`src/rtl/uart_tx_cfg.sv`:
```
// UART transmitter with valid/ready input and a frame format fixed by parameters
// (data width, parity, stop bits); bit period derived from clock and baud rate.
module uart_tx_cfg #(
  parameter int BAUD      = 115200,
  parameter int F         = 50000000,
  parameter int DATA_BITS = 8,
  parameter int PARITY    = 0,
  parameter int STOP_BITS = 1
) (
  input  logic                 clk,
  input  logic                 rst,
  input  logic [DATA_BITS-1:0] data,
  input  logic                 valid,
  output logic                 ready,
  output logic                 tx,
  output logic                 busy
);

  localparam int DIV = (F + BAUD / 2) / BAUD;
  localparam int TW  = (DIV > 2) ? $clog2(DIV) : 1;
  localparam int BCW = $clog2(DATA_BITS + 1);

  generate
    if (DIV < 2) begin : g_bad_div
      $error("uart_tx_cfg: clocks per bit must be at least 2");
    end
    if (DATA_BITS < 5 || DATA_BITS > 9) begin : g_bad_bits
      $error("uart_tx_cfg: DATA_BITS must be 5..9");
    end
    if (PARITY < 0 || PARITY > 2) begin : g_bad_par
      $error("uart_tx_cfg: PARITY must be 0, 1 or 2");
    end
    if (STOP_BITS < 1 || STOP_BITS > 2) begin : g_bad_stop
      $error("uart_tx_cfg: STOP_BITS must be 1 or 2");
    end
  endgenerate

  typedef enum logic [2:0] {S_IDLE, S_START, S_DATA, S_PAR, S_STOP} state_t;

  state_t               state, state_n;
  logic [TW-1:0]        timer, timer_n;
  logic [BCW-1:0]       bit_cnt, bit_cnt_n;
  logic                 stop_cnt, stop_cnt_n;
  logic [DATA_BITS-1:0] shift, shift_n;
  logic                 par_bit, par_n;
  logic                 tx_n;
  logic                 bit_end;

  assign bit_end = (timer == TW'(DIV - 1));
  assign ready   = (state == S_IDLE);
  assign busy    = !ready;

  always_ff @(posedge clk or posedge rst) begin
    if (rst) begin
      state    <= S_IDLE;
      timer    <= '0;
      bit_cnt  <= '0;
      stop_cnt <= 1'b0;
      shift    <= '0;
      par_bit  <= 1'b0;
      tx       <= 1'b1;
    end else begin
      state    <= state_n;
      timer    <= timer_n;
      bit_cnt  <= bit_cnt_n;
      stop_cnt <= stop_cnt_n;
      shift    <= shift_n;
      par_bit  <= par_n;
      tx       <= tx_n;
    end
  end

  // tx_n is the line level for the next cycle, so tx is always a clean register output
  always_comb begin
    state_n    = state;
    timer_n    = timer;
    bit_cnt_n  = bit_cnt;
    stop_cnt_n = stop_cnt;
    shift_n    = shift;
    par_n      = par_bit;
    tx_n       = tx;

    if (state != S_IDLE) begin
      timer_n = bit_end ? '0 : timer + 1'b1;
    end

    case (state)
      S_IDLE: begin
        tx_n = 1'b1;
        if (valid) begin
          state_n = S_START;
          shift_n = data;
          par_n   = (PARITY == 1) ? ~(^data) : (^data);
          timer_n = '0;
          tx_n    = 1'b0;
        end
      end
      S_START: begin
        if (bit_end) begin
          state_n = S_DATA;
          tx_n    = shift[0];
        end
      end
      S_DATA: begin
        if (bit_end) begin
          shift_n = shift >> 1;
          if (bit_cnt == BCW'(DATA_BITS - 1)) begin
            bit_cnt_n = '0;
            if (PARITY != 0) begin
              state_n = S_PAR;
              tx_n    = par_bit;
            end else begin
              state_n = S_STOP;
              tx_n    = 1'b1;
            end
          end else begin
            bit_cnt_n = bit_cnt + 1'b1;
            tx_n      = shift[1];
          end
        end
      end
      S_PAR: begin
        if (bit_end) begin
          state_n = S_STOP;
          tx_n    = 1'b1;
        end
      end
      S_STOP: begin
        tx_n = 1'b1;
        if (bit_end) begin
          if (stop_cnt == 1'(STOP_BITS - 1)) begin
            state_n    = S_IDLE;
            stop_cnt_n = 1'b0;
          end else begin
            stop_cnt_n = stop_cnt + 1'b1;
          end
        end
      end
      default: begin
        state_n = S_IDLE;
        tx_n    = 1'b1;
      end
    endcase
  end

endmodule

```
`config.mk`:
```
export PLATFORM = asap7
export DESIGN_NAME = uart_tx_cfg
export DESIGN_NICKNAME = d
export VERILOG_FILES = /design/src/rtl/uart_tx_cfg.sv
export SDC_FILE = /design/constraint.sdc
export NUM_CORES = 1
export LEC_CHECK = 0
export BUFFER_PORTS_ARGS = -buffer_cell BUFx4_ASAP7_75t_R
export CORE_AREA = 0.5 0.5 6.9 7.1
export CORNER = TC
export CTS_CLUSTER_SIZE = 30
export DETAILED_ROUTE_END_ITERATION = 6
export DIE_AREA = 0 0 7.4 7.6
export GPL_TIMING_DRIVEN = 1
export PLACE_DENSITY_LB_ADDON = 0.08
export SYNTH_ARGS = -nofsm -noshare
export SYNTH_HDL_FRONTEND = slang
export SYNTH_SLANG_ARGS = --single-unit
```
`constraint.sdc`:
```
# times in ps, capacitances in fF
create_clock -name clk -period 260 [get_ports clk]
set_input_delay 0 -clock clk [delete_from_list [all_inputs] [get_ports clk]]
set_output_delay 0 -clock clk [all_outputs]
set_load 1 [all_outputs]
```
# Word level (Yosys, flattened, before mapping)
# Cells that the tools add are included.
dict set report word_totals {
  in_bits 11
  register_bits 26
  output_inout_bits 3
}
dict set report op_classes {
  n_addsub 3
  muxes 23
  n_eq_ne 13
  n_reduce_logical 9
}
# operator count
set ops {}
lappend ops {{9-bit two-way mux} 4}
lappend ops {{3-bit two-way mux} 7}
lappend ops {{8-bit two-way mux} 2}
lappend ops {{8-bit one-hot mux with 2 select lines} 1}
lappend ops {{3-bit one-hot mux with 5 select lines} 1}
lappend ops {{2-bit inequality test (second input constant)} 7}
lappend ops {{9-bit by 1-bit adder with 9-bit output (second input constant)} 1}
lappend ops {{9-bit == test (second input constant)} 1}
lappend ops {{7-bit AND reduction} 1}
lappend ops {{3-bit by 2-bit == test with 1-bit output (second input constant)} 2}
lappend ops {{1-bit two-way mux} 6}
lappend ops {{3-bit AND reduction} 2}
lappend ops {{4-bit by 1-bit adder with 4-bit output (second input constant)} 1}
lappend ops {{4-bit by 3-bit == test with 1-bit output (second input constant)} 1}
lappend ops {{4-bit two-way mux} 1}
lappend ops {{1-bit one-hot mux with 4 select lines} 1}
lappend ops {{2-bit AND reduction} 2}
lappend ops {{3-bit by 1-bit == test with 1-bit output (second input constant)} 1}
lappend ops {{3-bit == test (second input constant)} 1}
lappend ops {{3-bit logical NOT} 1}
lappend ops {{3-bit nonzero test} 1}
lappend ops {{2-bit nonzero test} 1}
lappend ops {{1-bit adder (second input constant)} 1}
lappend ops {{1-bit logical NOT} 1}

# Logic depth before layout (Yosys ltp)
dict set report depth {
  word_depth 5
  ltp_mapped 8
  depth_no_buf 6
}

# Least setup slack after synthesis
# No wires, ideal clock.
dict set report synth_timing {
  path_kind {register to register}
  from {reg timer[2]}
  to {reg shift[5]}
  stages_incl_launch_ff 9
  arrival_time_ps 270.0
  setup_time_ps 18.8
  slack_ps -28.8
  synth_period_minus_slack_ps 288.8
  required_time_ps 241.2
  path_cell_list {DFFASRHQNx1 > NAND2x1 > OR5x1 > BUFx6f > OA33x2 > BUFx6f > BUFx12f > NAND2x1 > OA21x2}
}
dict set report synth_via {
  elab_chain_len 3
}
# item line_no
set synth_rtl {}
lappend synth_rtl {{start, declared} 41} ;# logic [TW-1:0] timer, timer_n;
lappend synth_rtl {{start signal, assigned} 64} ;# timer <= timer_n;
lappend synth_rtl {{9-bit == test} 49} ;# assign bit_end = (timer == TW'(DIV - 1));
lappend synth_rtl {{2-bit inequality test (no source line)} n/a}
lappend synth_rtl {{3-bit AND reduction (no source line)} n/a}
lappend synth_rtl {{end signal, assigned} 67} ;# shift <= shift_n;
lappend synth_rtl {{end, declared} 44} ;# logic [DATA_BITS-1:0] shift, shift_n;
# No other way between the ends.
# A chain may end at the register's enable or synchronous reset.

# Worst setup path in the final report
dict set report layout_timing {
  from {reg timer[3]}
  to {reg timer[8]}
}
dict set report layout_via {
  elab_chain_len 5
}
# item line_no
set layout_rtl {}
lappend layout_rtl {{9-bit by 1-bit adder with 9-bit output or 9-bit == test (tied branches)} {84, 49}}
lappend layout_rtl {{9-bit two-way mux *} 84} ;# timer_n = bit_end ? '0 : timer + 1'b1;
lappend layout_rtl {{9-bit two-way mux *} 83} ;# if (state != S_IDLE) begin
lappend layout_rtl {{9-bit two-way mux} 90} ;# if (valid) begin
lappend layout_rtl {{9-bit two-way mux *} 87} ;# case (state)
lappend layout_rtl {{named net timer_n[8]} 41}
# Mark *: on every way through the listed nets, which the timed path passes. The rest lies on a longest branch.

==> impl_metrics.tcl <==
set metrics [dict create \
    fin_tns_setup_ps -2.33 \
    pwr-share-seq_pct 29.2 \
    cts_tree "built" \
    crit_path_top_delay_cell "DFFASRHQNx1" \
    crit_fanout 4 \
    crit_chain "BUFx3, OR4x2, OR3x1, OR5x1, OA21x2, OAI21x1" \
    drtIter0Drc 34 \
    slew_viol_final 0 \
    clockRootBuffer "BUFx2" \
    die_w_um 7.40 \
    ys_seq_area_share_pct 45.3 \
    place_congestion 0.501 \
    wl_per_cell_um 1.41 \
    seq_area_um2 9.48 \
    critPathKind "reg2reg" \
    clock_path_buffers 2 \
    route.detailed.drc 0 \
    powerDensity_mw_per_mm2 20100 \
    numPlacedInstances 251 \
    first_pass_iters 2 \
    avgSynthCellArea_um2 0.142 \
    grt_max_degree 15 \
    grtUsageTotal_pct 9.42 \
    p_int_uw 359 \
    irDropWorstVdd_uv 4070 \
    area_growth_pct 37.5 \
    leakage_uw 0.0224 \
    hp-class "in2reg" \
    holdWs_ps 5.63 \
    grt_overflow 0 \
    nFillCells 228 \
    critPathLaunchType "flop" \
    finalNonFillerCells 283 \
    post-route-period-util_pct 101 \
    io_pins 14 \
    place_hpwl_um 287 \
    yosys.cell_types.count 28 \
    async_reset_ff_share_pct 100 \
    die_area_um2 56.2 \
    max_freq_mhz 3820 \
    n_antenna_cell 0 \
    ant_nets 0 \
    min_period_ps 262 \
    rsz0062_at_grt "true" \
    p_sw_uw 221 \
    critPathBufInv 1 \
    wl_um 399 \
    tightest_slew_ps 127 \
    core_area_um2 40.9 \
    combPwrFrac_pct 62.5 \
    start_util_pct 51.1 \
    relSlewSlack_pct 60.3 \
    maxCapViolCount 0 \
    synth_warnings 1 \
    required_ps 296 \
    nNetsFinal 247 \
    setup_viol 2 \
    avgViaCountPerCell 5.94 \
    grt_pass1_vias 1581 \
    multi_input_area_um2 9.74 \
    end_kind "flop" \
    path_delay_family "simple AND/OR/NAND/NOR gates" \
    drive_above_1_share_pct 43.0 \
    ys_ff_latch 25 \
    die_h_um 7.60 \
    clk_pin_slew_ps 41 \
    yosys.area.top_type "DFFASRHQNx1" \
    synthTopCellsByCount "DFFASRHQNx1 (25), INVx1 (16), OA21x2 (16)" \
    synth_top_area_share_pct 45.3 \
    synth_cells 147 \
    clkPwrFrac_pct 8.3 \
    hold_viol 0 \
    post_synth_main_area_contributors "DFFASRHQNx1 (45%), OA21x2 (7.8%), NAND2x1 (5.8%)" \
    clk-insertion-delay-late_ps 50 \
    synth_area_um2 20.9 \
    synth_ff_type "DFFASRHQNx1" \
    vias 1682 \
    skew_ps 5.45 \
    port_buffers 13 \
    synth.most_common_cell "DFFASRHQNx1" \
    slowest_delay_ps 70 \
    fin_ws_ps -1.52 \
    arrival_ps 297 \
    status "finished with violations" \
    switching_share_pct 38.1 \
    clock-sinks 25 \
    cts-buffers-inserted 3 \
    grt_pass1_wl_um 656 \
    htree_levels 1 \
    violations "setup timing" \
    row_count 24 \
]
[final cells by class]
class | instances | area share [%]
clock buffers | 4 | 1.01
well taps | 48 | 4.86
inverters | 17 | 2.68
repair buffers | 67 | 20.9
flip-flops and latches | 25 | 32.9
tie cells | 25 | 3.80
multi-input cells | 97 | 33.8
[repair_timing]
item | 4_1_cts | 5_1_grt
pin swaps | 5 | 7
setup endpoints to repair | 10 | 6
endpoints found under the hold margin | 23 | 0
hold buffers | 13 | 0
cloned | 1 | 0
setup buffers | 5 | 9
gates resized for setup | 3 | 4
[path summary, 6_finish.rpt]
kind	slack (ps)	to	from	cells after the start
setup / recovery	-2	timer[8]	timer[3]	6
hold / removal	6	shift[3]	data[3]	5
setup reg to reg	-2	timer[8]	timer[3]	6
hold reg to reg	58	tx	tx	1
max in group asynchronous	164	timer[3]	rst	5
min in group asynchronous	14	shift[4]	rst	4
[per-layer routing]
layer  part of all wire (%)  track usage, %  routed length [µm]  vias to the layer above
M7                        0               0                   0                        -
M6                        0               0                   0                        0
M5                      2.5            3.06                  10                        0
M4                      7.5            1.57                  30                       16
M3                       55            19.7                 218                       88
M2                       35            21.4                 140                      926
M1                        -               -                   -                      652
[placed cells by master (no fill, tap or decap), drive strengths merged, types with 8 or more instances in the layout]
master	n
NOR2	11
OR3	8
TIEHI	25
BUF	71
NAND2	14
OAI21	10
AO21	12
OA21	16
DFFASRHQN	25
INV	17
[flip-flops by register name, summed over array words and instances, names as in the netlist]
name     cells
shift        8
bit_cnt      4
timer        9
state        3
tx           1
[power by group through the flow]
stage | Combinational (µW) | Clock [µW] | Sequential, µW
detailed placement | 293 | 0 | 172
finish | 362 | 48.2 | 169
global placement | 288 | 0 | 171
global route | 377 | 51.4 | 171
CTS | 319 | 49.6 | 169
floorplan | 235 | 0 | 178
[worst register-to-register path: stages, from the launching register on]
cell,delay [ps]
DFFASRHQNx1,70
BUFx3,25
OR4x2,47
OR3x1,38
OR5x1,41
OA21x2,20
OAI21x1,8
[logic make-up after synthesis]
family | synth area share (%)
flops | 45.3
simple gates | 21.2
xor+xnor | 2.30
compound gates | 22.0
buf+inv | 8.98
other cells | 0.209
[per-stage QoR]
step	instance area (µm²)	setup slack (ps)	power, µW	util (%)
2_1_floorplan	22.0	-27.3	412	-
3_3_place_gp	26.0	1.41	459	63.4
3_5_place_dp	26.0	-2.09	466	63.4
4_1_cts	27.9	-1.66	538	68.1
5_1_grt	28.8	-5.82	599	70.3
6_report	28.8	-1.52	580	70.3
No activity file was read; power rests on OpenSTA's default activity.
